--- src/rtl/avl_apb_pkg.sv ---
// Shared types and helpers for the round-robin APB requester.
// rr_select works on a fixed-width request vector so any NUM_REQ up to RR_MAX can use it.
package avl_apb_pkg;

   typedef enum logic [1:0] {IDLE, SETUP, ACCESS} apb_state_e;

   typedef logic [2:0] apb_prot_t;

   localparam logic DECODE_ERR = 1'b1;
   localparam int   RR_MAX     = 32;

   // First set bit at or after ptr, wrapping at n; -1 when nothing is set.
   function automatic int rr_select(input logic [RR_MAX-1:0] valid, input int ptr, input int n);
      int sel;
      int j;
      sel = -1;
      for (int k = 0; k < RR_MAX; k++) begin
         if (k < n) begin
            j = ptr + k;
            if (j >= n) j = j - n;
            if (sel < 0 && valid[j[4:0]]) sel = j;
         end
      end
      return sel;
   endfunction

endpackage

--- src/rtl/avl_apb_rr_arbiter.sv ---
// Combinational round-robin pick: request vector + priority pointer -> one-hot grant and index.
module avl_apb_rr_arbiter
   import avl_apb_pkg::*;
#(
   parameter int NUM_REQ = 4,
   parameter int IDX_W   = (NUM_REQ > 1) ? $clog2(NUM_REQ) : 1
) (
   input  logic [NUM_REQ-1:0] req,
   input  logic [IDX_W-1:0]   ptr,
   output logic [NUM_REQ-1:0] grant,
   output logic [IDX_W-1:0]   idx,
   output logic               any
);

   logic [RR_MAX-1:0] req_ext;
   int                sel;

   always_comb begin
      req_ext              = '0;
      req_ext[NUM_REQ-1:0] = req;
      sel                  = rr_select(req_ext, int'(ptr), NUM_REQ);
      any                  = (sel >= 0);
      idx                  = any ? IDX_W'(sel) : '0;
      grant                = '0;
      for (int i = 0; i < NUM_REQ; i++)
         grant[i] = any && (sel == i);
   end

endmodule

--- src/rtl/avl_apb_rr_requester.sv ---
// Round-robin shares one APB4 requester port between NUM_REQ local requesters,
// with address-based PSEL decode and a PREADY timeout.
module avl_apb_rr_requester
   import avl_apb_pkg::*;
#(
   parameter int NUM_REQ        = 4,
   parameter int PSEL_WIDTH     = 1,
   parameter int ADDR_WIDTH     = 32,
   parameter int DATA_WIDTH     = 32,
   parameter int SEL_LSB        = 12,
   parameter int TIMEOUT_CYCLES = 256
) (
   input  logic                           pclk,
   input  logic                           preset,
   input  logic [NUM_REQ-1:0]             req_valid,
   output logic [NUM_REQ-1:0]             req_ready,
   input  logic [NUM_REQ-1:0]             req_write,
   input  logic [NUM_REQ*ADDR_WIDTH-1:0]  req_addr,
   input  logic [NUM_REQ*DATA_WIDTH-1:0]  req_wdata,
   input  logic [NUM_REQ*DATA_WIDTH/8-1:0] req_strb,
   input  logic [NUM_REQ*3-1:0]           req_prot,
   output logic [NUM_REQ-1:0]             rsp_valid,
   output logic [DATA_WIDTH-1:0]          rsp_rdata,
   output logic                           rsp_err,
   output logic [ADDR_WIDTH-1:0]          paddr,
   output logic [2:0]                     pprot,
   output logic                           pwrite,
   output logic [DATA_WIDTH-1:0]          pwdata,
   output logic [DATA_WIDTH/8-1:0]        pstrb,
   output logic [PSEL_WIDTH-1:0]          psel,
   output logic                           penable,
   input  logic                           pready,
   input  logic [DATA_WIDTH-1:0]          prdata,
   input  logic                           pslverr
);

   localparam int IDX_W  = (NUM_REQ > 1) ? $clog2(NUM_REQ) : 1;
   localparam int SEL_W  = (PSEL_WIDTH > 1) ? $clog2(PSEL_WIDTH) : 1;
   localparam int CNT_W  = (TIMEOUT_CYCLES > 0) ? $clog2(TIMEOUT_CYCLES + 1) : 1;
   localparam int STRB_W = DATA_WIDTH / 8;

   apb_state_e              state, state_nxt;
   logic [IDX_W-1:0]        ptr, win_idx;
   logic [NUM_REQ-1:0]      win_grant, owner;
   logic                    win_any, accept, done, timeout;
   logic [CNT_W-1:0]        cnt;

   logic [ADDR_WIDTH-1:0]   win_addr;
   logic [DATA_WIDTH-1:0]   win_wdata;
   logic [STRB_W-1:0]       win_strb;
   apb_prot_t               win_prot;
   logic                    win_write;
   logic [SEL_W-1:0]        dec_idx;
   logic                    dec_err;
   logic [PSEL_WIDTH-1:0]   psel_dec;

   avl_apb_rr_arbiter #(.NUM_REQ(NUM_REQ), .IDX_W(IDX_W)) u_arb (
      .req   (req_valid),
      .ptr   (ptr),
      .grant (win_grant),
      .idx   (win_idx),
      .any   (win_any)
   );

   // One-hot grant, so an AND-OR mux picks the winner's fields.
   always_comb begin
      win_addr  = '0;
      win_wdata = '0;
      win_strb  = '0;
      win_prot  = '0;
      win_write = 1'b0;
      for (int i = 0; i < NUM_REQ; i++) begin
         if (win_grant[i]) begin
            win_addr  = req_addr[i*ADDR_WIDTH +: ADDR_WIDTH];
            win_wdata = req_wdata[i*DATA_WIDTH +: DATA_WIDTH];
            win_strb  = req_strb[i*STRB_W +: STRB_W];
            win_prot  = req_prot[i*3 +: 3];
            win_write = req_write[i];
         end
      end
   end

   if (PSEL_WIDTH > 1) begin : g_dec
      assign dec_idx = win_addr[SEL_LSB +: SEL_W];
   end else begin : g_nodec
      assign dec_idx = '0;
   end

   assign dec_err = (int'(dec_idx) >= PSEL_WIDTH);

   always_comb begin
      psel_dec = '0;
      for (int i = 0; i < PSEL_WIDTH; i++)
         psel_dec[i] = (int'(dec_idx) == i);
   end

   assign req_ready = (state == IDLE && !preset) ? win_grant : '0;
   assign accept    = (state == IDLE) && win_any;
   assign timeout   = (TIMEOUT_CYCLES != 0) && (int'(cnt) == TIMEOUT_CYCLES - 1);
   assign done      = (state == ACCESS) && (pready || timeout);

   // Decode errors never leave IDLE; their response is issued straight from the accept cycle.
   always_comb begin
      state_nxt = state;
      case (state)
         IDLE:    if (accept && !dec_err) state_nxt = SETUP;
         SETUP:   state_nxt = ACCESS;
         ACCESS:  if (done) state_nxt = IDLE;
         default: state_nxt = IDLE;
      endcase
   end

   always_ff @(posedge pclk or posedge preset) begin
      if (preset) begin
         state     <= IDLE;
         ptr       <= '0;
         owner     <= '0;
         cnt       <= '0;
         paddr     <= '0;
         pprot     <= '0;
         pwrite    <= 1'b0;
         pwdata    <= '0;
         pstrb     <= '0;
         psel      <= '0;
         penable   <= 1'b0;
         rsp_valid <= '0;
         rsp_err   <= 1'b0;
         rsp_rdata <= '0;
      end else begin
         state     <= state_nxt;
         rsp_valid <= '0;
         rsp_err   <= 1'b0;
         rsp_rdata <= '0;

         if (accept) begin
            ptr   <= (win_idx == IDX_W'(NUM_REQ - 1)) ? '0 : win_idx + 1'b1;
            owner <= win_grant;
            if (dec_err) begin
               rsp_valid <= win_grant;
               rsp_err   <= DECODE_ERR;
            end else begin
               paddr  <= win_addr;
               pprot  <= win_prot;
               pwrite <= win_write;
               pwdata <= win_write ? win_wdata : '0;
               pstrb  <= win_write ? win_strb : '0;
               psel   <= psel_dec;
            end
         end

         case (state)
            SETUP: begin
               penable <= 1'b1;
               cnt     <= '0;
            end
            ACCESS: begin
               if (cnt != '1) cnt <= cnt + 1'b1;
               if (done) begin
                  psel      <= '0;
                  penable   <= 1'b0;
                  rsp_valid <= owner;
                  rsp_err   <= pready ? pslverr : 1'b1;
                  rsp_rdata <= (pready && !pwrite) ? prdata : '0;
               end
            end
            default: ;
         endcase
      end
   end

endmodule

--- config.mk ---
export PLATFORM = ihp-sg13g2
export DESIGN_NAME = avl_apb_rr_requester
export DESIGN_NICKNAME = d
export VERILOG_FILES = /design/src/rtl/avl_apb_pkg.sv /design/src/rtl/avl_apb_rr_arbiter.sv /design/src/rtl/avl_apb_rr_requester.sv
export SDC_FILE = /design/constraint.sdc
export NUM_CORES = 1
export LEC_CHECK = 0
export BUFFER_PORTS_ARGS = -buffer_cell sg13g2_buf_2
export CAP_MARGIN = 5
export CORE_MARGIN = 17
export CORE_UTILIZATION = 42
export DETAILED_ROUTE_END_ITERATION = 6
export PLACE_DENSITY = 0.79
export RECOVER_POWER = 100
export REMOVE_ABC_BUFFERS = 1
export SLEW_MARGIN = 10
export SYNTH_ARGS = -nofsm -noshare
export SYNTH_HDL_FRONTEND = slang
export SYNTH_SLANG_ARGS = --single-unit
--- constraint.sdc ---
create_clock -name pclk -period 5.1 [get_ports pclk]
set_input_delay 1.53 -clock pclk [delete_from_list [all_inputs] [get_ports pclk]]
set_output_delay 1.53 -clock pclk [all_outputs]
set_load 0.1 [all_outputs]
==> out/results.ini, run 1 <==
[routing]
drtIter0Drc=512
vias=7398
wl_per_cell_um=32.04
route.detailed.drc=0
dr.pass1.iters=4
antenna_left=0
routed_wl_mm=39.60
viasPerCell=5.985

[timing]
layout_setup_ws_ns=0.9517
rsz0062_at_grt=false
hold_viol=0
tightest_slew_ns=0.6294
maxSlewHeadroom_pct=74.90
post-route-period-util_pct=81.34
finalMaxSlewViolations=0
finalClockSkew_ns=0.009527
fmax_mhz=241.1
drv_fanout=1
setup-violations-final=0
period_needed_ns=4.148

[synthesis]
syn_area_um2=12360
yosysSeqAreaShare_pct=50.73
synth_top_area_share_pct=50.73
netlist_top_cells_area=dfrbpq_1 (51%), a221oi_1 (13%), and2_1 (8.1%), a21oi_1 (6.2%), inv_1 (3.8%)
syn_inst=706
synth_area_per_cell_um2=17.51
yosysWarnings=1
yosysTopAreaCell=dfrbpq_1
synthDistinctLibCells=30
synth-seq-cells=128

[global_routing]
metal3_usage_pct=20.36
grt_use_total_pct=12.16
grt_max_degree=17
grt_busiest_layer=Metal2
grt_overflow=0
use_metal4_pct=0.4091
antenna_found_initial=0
grt_pass1_wl_mm=57.59
grt_util_metal2_pct=28.77
grt_pass1_vias=7687

[min_path]
hold_path_end=rsp_valid[3]$_DFF_PP0_
hold_depth=1
hold_class=register to register
hold_start=owner[3]$_DFFE_PP0P_

[die]
core_area_um2=28420
rows=44
fp.dieH_um=205.6
start_util_pct=43.49
die_x_um=205.6
io_pins=443
dieArea_um2=42250
tap_cells=0

[run_status]
outcome=complete, but fails checks
violations=fanout limit

[setup_path]
cp_max_fo=7
arrival_ns=2.62
r2r-end=pwdata[8]$_DFFE_PP0P_
required_ns=3.57
r2r_cells=12
cp-end-kind=primary output
r2r_slack_ns=2.84
critical_path_class=input pin to primary output
regToRegStartpoint=ptr[1]$_DFFE_PP0P_
worstSetupStartpointType=input pin

[placement]
dp_hpwl_mm=32.83
placed_area_um2=16110
port_buffers=442
gp_congestion=0.6571
preCtsSetupSlack_ns=1.139

[final_layout]
fin_area_um2=17380
drive_above_1_share_pct=30.34
nNetsFinal=1566
final_cell_mix=buf_2 (324), buf_1 (223), dfrbpq_1 (128)
final_common_cell=buf_2
synthToLayoutAreaGrowth_pct=40.60
diodes=0

[clock_tree]
ctsLongestPathBuffers=3
cts_root_buf=buf_8
worstSkewPairLatency_ns=0.37
hold_buffers=0
cts_tree=built
cts.sinks=128
cts.clk_slew.worst_paths_ns=0.02
htree_levels=5
ctsResizeCount=0
cts_buffers=49
cts_setup_buffers=0

[job]
cap_violations=0

[power]
power_density_nw_per_um2=320.7
leakage_nw=816.6
irDropWorstVdd_uv=5959

==> critical path, cell delays in order <==
cell and delay, ns:
buf_1 0.11, or2_1 0.15, a221oi_1 0.29, and3_1 0.18, buf_1 0.35
==> state kept, by name (all words and copies together) (netlist names) <==
name,count
pwrite,1
cnt,9
penable,1
pwdata,32
rsp_err,1
ptr,2
rsp_rdata,32
psel,1
state,2
pstrb,4
rsp_valid,4
owner,4
pprot,3
paddr,32
==> where the power goes <==
part           internal, mW  total (mW)  switching (mW)
sequential             1.86        1.98           0.118
combinational         0.520        2.30            1.78
clock                 0.927        1.30           0.372
total                  3.31        5.57            2.27
==> layer usage <==
| metal | vias up | wire [um] |
|---|---|---|
| Metal1 | 3731 | - |
| Metal4 | 6 | 1289 |
| Metal2 | 3456 | 19520 |
| Metal5 | - | 38 |
| Metal3 | 205 | 18750 |
==> synth_stat cells <==
library cell  instances
nor3_2                1
or2_1                 2
a21o_1                4
buf_2                23
nand3b_1              1
inv_1                87
inv_2                 2
buf_4                12
nor3_1               14
buf_1                11
mux2_1                6
nand2_2               1
a21oi_1              85
and2_1              110
nor2_1               15
a22oi_1              36
nor4_1                2
nor4_2                1
buf_16                4
dfrbpq_1            128
nand4_1               3
buf_8                16
nand2_1               8
and3_1                2
nand3_1               3
nor2b_1               4
o21ai_1               9
a221oi_1            111
and4_1                1
nand2b_1              4
==> per-stage QoR <==
stage / util (%) / hold slack [ns] / TNS (ns) / instances / power (mW)
6_report: 61.15 / 0.2645 / 0 / 1236 / 5.574
5_1_grt: 61.15 / 0.2710 / 0 / 1236 / 5.797
4_1_cts: 61.98 / 0.2607 / 0 / 1236 / 5.653
3_5_place_dp: 56.69 / 0.2659 / 0 / 1187 / 4.344
3_3_place_gp: 56.69 / 0.2559 / 0 / 1187 / 4.308
2_1_floorplan: - / 0.2541 / -71.83 / 640 / 3.902
==> logic make-up (layout without fill, tap and decap cells) <==
family | after synthesis | in the layout | synth area share, %
AOI/OAI and AO/OA | 245 | 245 | 23.51
and+or+nand+nor | 172 | 172 | 12.67
buffers and inverters | 155 | 685 | 12.21
DFF | 128 | 128 | 50.73
muxes | 6 | 6 | 0.8808
==> worst max-delay path by stage <==
stage               cells past startpoint  slack (ns)                   end         start
finish                                  5        0.95          req_ready[1]  req_valid[3]
global route                            5        0.92          req_ready[1]  req_valid[3]
CTS                                     7        1.14          req_ready[3]  req_valid[2]
detailed placement                      7        1.14          req_ready[3]  req_valid[2]
global placement                        7        1.16          req_ready[3]  req_valid[2]
floorplan                               4       -1.33  pstrb[0]$_DFFE_PP0P_  req_valid[2]
==> area by class of cell <==
cell class	instances	area, um^2
sequential	128	6271
multi-input combinational	423	4560
clock buffer	49	1504
fill	1503	11040
timing repair buffer	547	4558
inverter	89	488.1
Power figures use the tool's default switching activity.
==> run 2, diff against run 1 <==
--- a/config.mk
+++ b/config.mk
@@ -5,12 +5,13 @@
 export SDC_FILE = /design/constraint.sdc
 export NUM_CORES = 1
 export LEC_CHECK = 0
+export ABC_AREA = 1
 export BUFFER_PORTS_ARGS = -buffer_cell sg13g2_buf_2
 export CAP_MARGIN = 5
 export CORE_MARGIN = 17
-export CORE_UTILIZATION = 42
+export CORE_UTILIZATION = 43
 export DETAILED_ROUTE_END_ITERATION = 6
-export PLACE_DENSITY = 0.79
+export PLACE_DENSITY = 0.78
 export RECOVER_POWER = 100
 export REMOVE_ABC_BUFFERS = 1
 export SLEW_MARGIN = 10
==> constraint.sdc (replaced) <==
create_clock -name pclk -period 3.48 [get_ports pclk]
set_input_delay 1.044 -clock pclk [delete_from_list [all_inputs] [get_ports pclk]]
set_output_delay 1.044 -clock pclk [all_outputs]
set_load 0.1 [all_outputs]
==> out/results.ini, run 2 <==
[synthesis]
synthDistinctLibCells=24
yosysTopAreaCell=dfrbpq_1
synth_top_area_share_pct=45.25
yosysSeqAreaShare_pct=45.25
syn_area_um2=13860
synth_commonest_cells=nand2_1 (355), nand3_1 (150), dfrbpq_1 (128)
netlist_top_cells_area=dfrbpq_1 (45%), nand2_1 (19%), nand3_1 (9.8%), nor2b_1 (5.2%), nor2_1 (4.9%)
syn_inst=1068
synth_area_per_cell_um2=12.97
synth-seq-cells=128
yosysWarnings=1
yosysMostFrequentCell=nand2_1
synth_flop_cell=dfrbpq_1

[timing]
tns_ns=0
post-route-period-util_pct=95.83
tightest_slew_ns=0.4642
setup-violations-final=0
fmax_mhz=299.9
drv_fanout=1
maxSlewHeadroom_pct=81.49
finalMaxSlewViolations=0
rsz0062_at_grt=false
hold_viol=0
finalClockSkew_ns=0.005857
period_needed_ns=3.335

[clock_tree]
cts.sinks=128
ctsResizeCount=0
cts.clk_slew.worst_paths_ns=0.02
cts_buffers=49
ctsLongestPathBuffers=3
htree_levels=5
cts_tree=built
cts_root_buf=buf_8
cts_setup_buffers=0
worstSkewPairLatency_ns=0.37
hold_buffers=0

[die]
io_pins=443
dieArea_um2=45590
die_x_um=213.5
start_util_pct=44.51
tap_cells=0
core_area_um2=31130
fp.dieH_um=213.5
rows=46

[power]
leakage_nw=850.1
power_density_nw_per_um2=547.3
irDropWorstVdd_uv=11880

[final_layout]
synthToLayoutAreaGrowth_pct=39.82
drive_above_1_share_pct=23.93
nNetsFinal=1943
final_common_cell=nand2_1
reg_top3=paddr: 32 flops, pwdata: 32 flops, rsp_rdata: 32 flops
final_cell_mix=nand2_1 (360), buf_2 (328), buf_1 (236)
seqCellArea_um2=6271
multi_input_area_um2=6436
diodes=0
final_util_pct=62.23
fill_cells=1752

[routing]
drtIter0Drc=446
antenna_left=0
route.detailed.drc=0
viasPerCell=5.455
vias=8799
routed_wl_mm=42.64
wl_per_cell_um=26.43
dr.pass1.iters=5

[setup_path]
critical_path_class=input pin to primary output
required_ns=2.44
arrival_ns=2.29
regToRegStartpoint=ptr[0]$_DFFE_PP0P_
slowest_delay_ns=0.24
r2r-end=paddr[25]$_DFFE_PP0P_
cp_max_fo=5
r2r_cells=17
crit_path_frequent_cell=nand2_1
cp_cell_sequence=buf_1 > nand2_1 > nand2_1 > nand2_1 > nand2_1 > nand3_1 > nand3_1 > nand3_1 > nor2_1 > inv_1 > nor2_1 > buf_2
worstSetupStartpointType=input pin
r2r_slack_ns=0.88
cp-end-kind=primary output
crit_slowest_cell=buf_2

[global_routing]
grt_pass1_vias=8925
antenna_found_initial=0
grt_max_degree=17
grt_pass1_wl_mm=62.82
grt_use_total_pct=12.12
grt_overflow=0

[min_path]
hold_path_end=rsp_valid[0]$_DFF_PP0_
hold_class=register to register
hold_start=owner[0]$_DFFE_PP0P_
hold_depth=1

[run_status]
violations=fanout limit
outcome=complete, but fails checks

[placement]
dp_hpwl_mm=35.59
port_buffers=442
gp_congestion=0.6257

[job]
cap_violations=0

## run 2: worst max-delay path by stage
stage	from	end	slack (ns)
after floorplan	req_valid[1]	req_ready[3]	-1.97
after detailed placement	req_valid[1]	req_ready[3]	0.18
after global routing	req_valid[2]	req_ready[3]	0.03
final	req_valid[2]	req_ready[3]	0.15
after CTS	req_valid[1]	req_ready[3]	0.17
after global placement	req_valid[0]	req_ready[3]	0.24
## run 2: worst max-delay path, delay by kind of cell
| family | cells | cell delay, ns |
|---|---|---|
| and+or+nand+nor | 9 | 0.86 |
| buffers and inverters | 3 | 0.39 |
## run 2: power by group
group | internal (mW) | switching, mW | total (mW)
combinational | 1.64 | 4.25 | 5.88
sequential | 2.68 | 0.134 | 2.82
clock | 1.36 | 0.546 | 1.91
total | 5.68 | 4.93 | 10.6
## run 2: logic make-up (layout without fill, tap and decap cells)
logic type | after synthesis | in the layout | share of synthesized area [%]
DFF | 128 | 128 | 45.25
buffers and inverters | 144 | 689 | 8.145
AOI/OAI and AO/OA | 37 | 37 | 2.526
and+or+nand+nor | 757 | 757 | 43.87
xor gates and xnor gates | 2 | 2 | 0.2095
## run 2: area by class of cell
type / instances / area share, %
Clock buffer: 49 / 7.764
Inverter: 74 / 2.098
Multi-Input combinational cell: 796 / 33.22
Sequential cell: 128 / 32.37
Timing Repair Buffer: 566 / 24.56
## run 2: routing by layer
metal	wire length, um	share of wire [%]	vias up	GRT usage, %
Metal1	-	-	4570	-
Metal2	21450	50	3956	29.85
Metal3	19320	45	270	19.59
Metal4	1856	4.4	3	0.1064
Metal5	13	0.030	-	0
## run 2: through the flow
stage          total power, mW  worst slack, ns  instances  instance area [um^2]  hold slack [ns]
2_1_floorplan            6.914           -1.966        998                 13140           0.2562
3_3_place_gp             8.713           0.2396       1564                 18210           0.2634
3_5_place_dp             8.824           0.1826       1564                 18210           0.2699
4_1_cts                  10.76           0.1702       1613                 19720           0.2768
5_1_grt                  11.35          0.03385       1613                 19370           0.2814
6_report                 10.60           0.1451       1613                 19370           0.2762
==> run 3, diff against run 2 <==
--- a/config.mk
+++ b/config.mk
@@ -8,10 +8,13 @@
 export ABC_AREA = 1
 export BUFFER_PORTS_ARGS = -buffer_cell sg13g2_buf_2
 export CAP_MARGIN = 5
+export CELL_PAD_IN_SITES_DETAIL_PLACEMENT = 0
+export CELL_PAD_IN_SITES_GLOBAL_PLACEMENT = 1
 export CORE_MARGIN = 17
-export CORE_UTILIZATION = 43
+export CORE_UTILIZATION = 31
+export CTS_BUF_LIST = sg13g2_buf_4
 export DETAILED_ROUTE_END_ITERATION = 6
-export PLACE_DENSITY = 0.78
+export PLACE_DENSITY_LB_ADDON = 0.1
 export RECOVER_POWER = 100
 export REMOVE_ABC_BUFFERS = 1
 export SLEW_MARGIN = 10
==> out/results.ini, run 3 (synthesized netlist as in run 2, its figures left out) <==
[routing]
routed_wl_mm=46.18
viasPerCell=5.275
route.metal4.wl_um=686
wl_per_cell_um=28.64
antenna_left=0
vias=8503
wl_metal3_mm=22.65
route.detailed.drc=0
drtIter0Drc=362
top_layer=Metal4
dr.pass1.iters=4
wl_metal2_mm=22.84

[global_routing]
grt_max_degree=17
antenna_found_initial=0
grt_use_total_pct=9.995
grt_pass1_vias=9202
grt_pass1_wl_mm=68.08
grt_overflow=0

[die]
die_x_um=245.4
dieArea_um2=60230
rows=55
io_pins=443
fp.dieH_um=245.4
core_area_um2=43810
start_util_pct=31.63
tap_cells=0

[clock_tree]
cts.sinks=128
worstSkewPairLatency_ns=0.38
cts.clk_slew.worst_paths_ns=0.04
hold_buffers=0
cts_tree=built
cts_root_buf=buf_4
cts_buffers=49
ctsLongestPathBuffers=3
htree_levels=5

[power]
power_frac_seq_pct=29.1
leakage_nw=1631
p_comb_share_pct=61.4
switching_share_pct=49.93
internal-power_mw=4.828
switching_power_mw=4.816
irDropWorstVdd_uv=26120
power_density_nw_per_um2=518.5
power.share.clock_pct=9.5

[run_status]
outcome=complete, but fails checks
violations=fanout limit

[final_layout]
final_cell_mix=nand2_1 (358), buf_2 (329), buf_1 (234)
fill_cells=2943
fin_cells=1612
reg_top3=paddr: 32 flops, pwdata: 32 flops, rsp_rdata: 32 flops
synthToLayoutAreaGrowth_pct=34.24
final_util_pct=42.46
final_common_cell=nand2_1
drive_above_1_share_pct=24.07
fin_area_um2=18600
diodes=0
nNetsFinal=1942

[timing]
rsz0062_at_grt=false
period_needed_ns=3.317
maxSlewHeadroom_pct=80.70
hold_viol=0
tightest_slew_ns=0.4840
finalClockSkew_ns=0.009080
post-route-period-util_pct=95.32
fmax_mhz=301.5
whs_ns=0.2750
drv_fanout=1
layout_setup_ws_ns=0.1630
setup-violations-final=0
finalMaxSlewViolations=0

[setup_path]
cp-end-kind=primary output
critical_path_class=input pin to primary output
worstSetupStartpointType=input pin
path_delay_family=simple AND/OR/NAND/NOR gates
critPathBufInv=5
cp_cell_sequence=buf_1 > nand2_1 > inv_1 > nor2_1 > nor2_1 > nor2_2 > nand3_1 > buf_1 > nand2_1 > nand2_2 > nor2_1 > inv_2 > nor2_1 > buf_16
slowest_delay_ns=0.16
crit_slowest_cell=nand3_1
arrival_ns=2.27
cp_max_fo=6
required_ns=2.44
crit_path_frequent_cell=nor2_1

[placement]
dp_hpwl_mm=39.19
port_buffers=442
preCtsSetupSlack_ns=0.1498
place_inst=1562
gp_congestion=0.6150
placed_area_um2=18200

[job]
cap_violations=0

[min_path]
hold_class=register to register

==> run 3: through the flow <==
stage          power (mW)  setup TNS (ns)
6_report            9.645               0
5_1_grt             10.52               0
4_1_cts             9.906               0
3_5_place_dp        8.970               0
3_3_place_gp        8.952               0
2_1_floorplan       6.914          -48.06
==> run 3: path summary, 6_finish.rpt <==
check / from / to / slack [ns] / cells past startpoint
max in group asynchronous: preset / pstrb[0]$_DFFE_PP0P_ / 1.17 / 7
worst min-delay path: owner[0]$_DFFE_PP0P_ / rsp_valid[0]$_DFF_PP0_ / 0.27 / 1
worst max register to register: ptr[0]$_DFFE_PP0P_ / pwdata[18]$_DFFE_PP0P_ / 0.83 / 21
worst min register to register: owner[0]$_DFFE_PP0P_ / rsp_valid[0]$_DFF_PP0_ / 0.27 / 1
min in group asynchronous: preset / rsp_rdata[10]$_DFF_PP0_ / 1.03 / 2
worst max-delay path: req_valid[0] / req_ready[1] / 0.16 / 14
==> run 3: power by group through the flow <==
stage	clock (mW)	combinational (mW)	sequential, mW
3_5_place_dp	0	6.14	2.83
6_report	0.918	5.92	2.80
2_1_floorplan	0	2.91	4.01
5_1_grt	1.02	6.66	2.84
4_1_cts	0.942	6.15	2.81
3_3_place_gp	0	6.13	2.82
==> run 3: layout make-up <==
cell class                 count  area (um^2)  area share (%)
timing repair buffer         565         4774           25.66
clock buffer                  49        711.2           3.824
inverter                      74        406.4           2.185
sequential                   128         6271           33.71
multi-input combinational    796         6439           34.62
==> run 3: per-layer routing <==
layer / track usage [%] / vias up
Metal1: - / 4556
Metal2: 22.84 / 3859
Metal3: 17.63 / 88
Metal4: 0 / 0
Metal5: 0 / -
==> run 3: repair_timing <==
action	CTS	global route
resized for setup	0	0
endpoints found under the setup margin	0	1
setup buffers	0	1
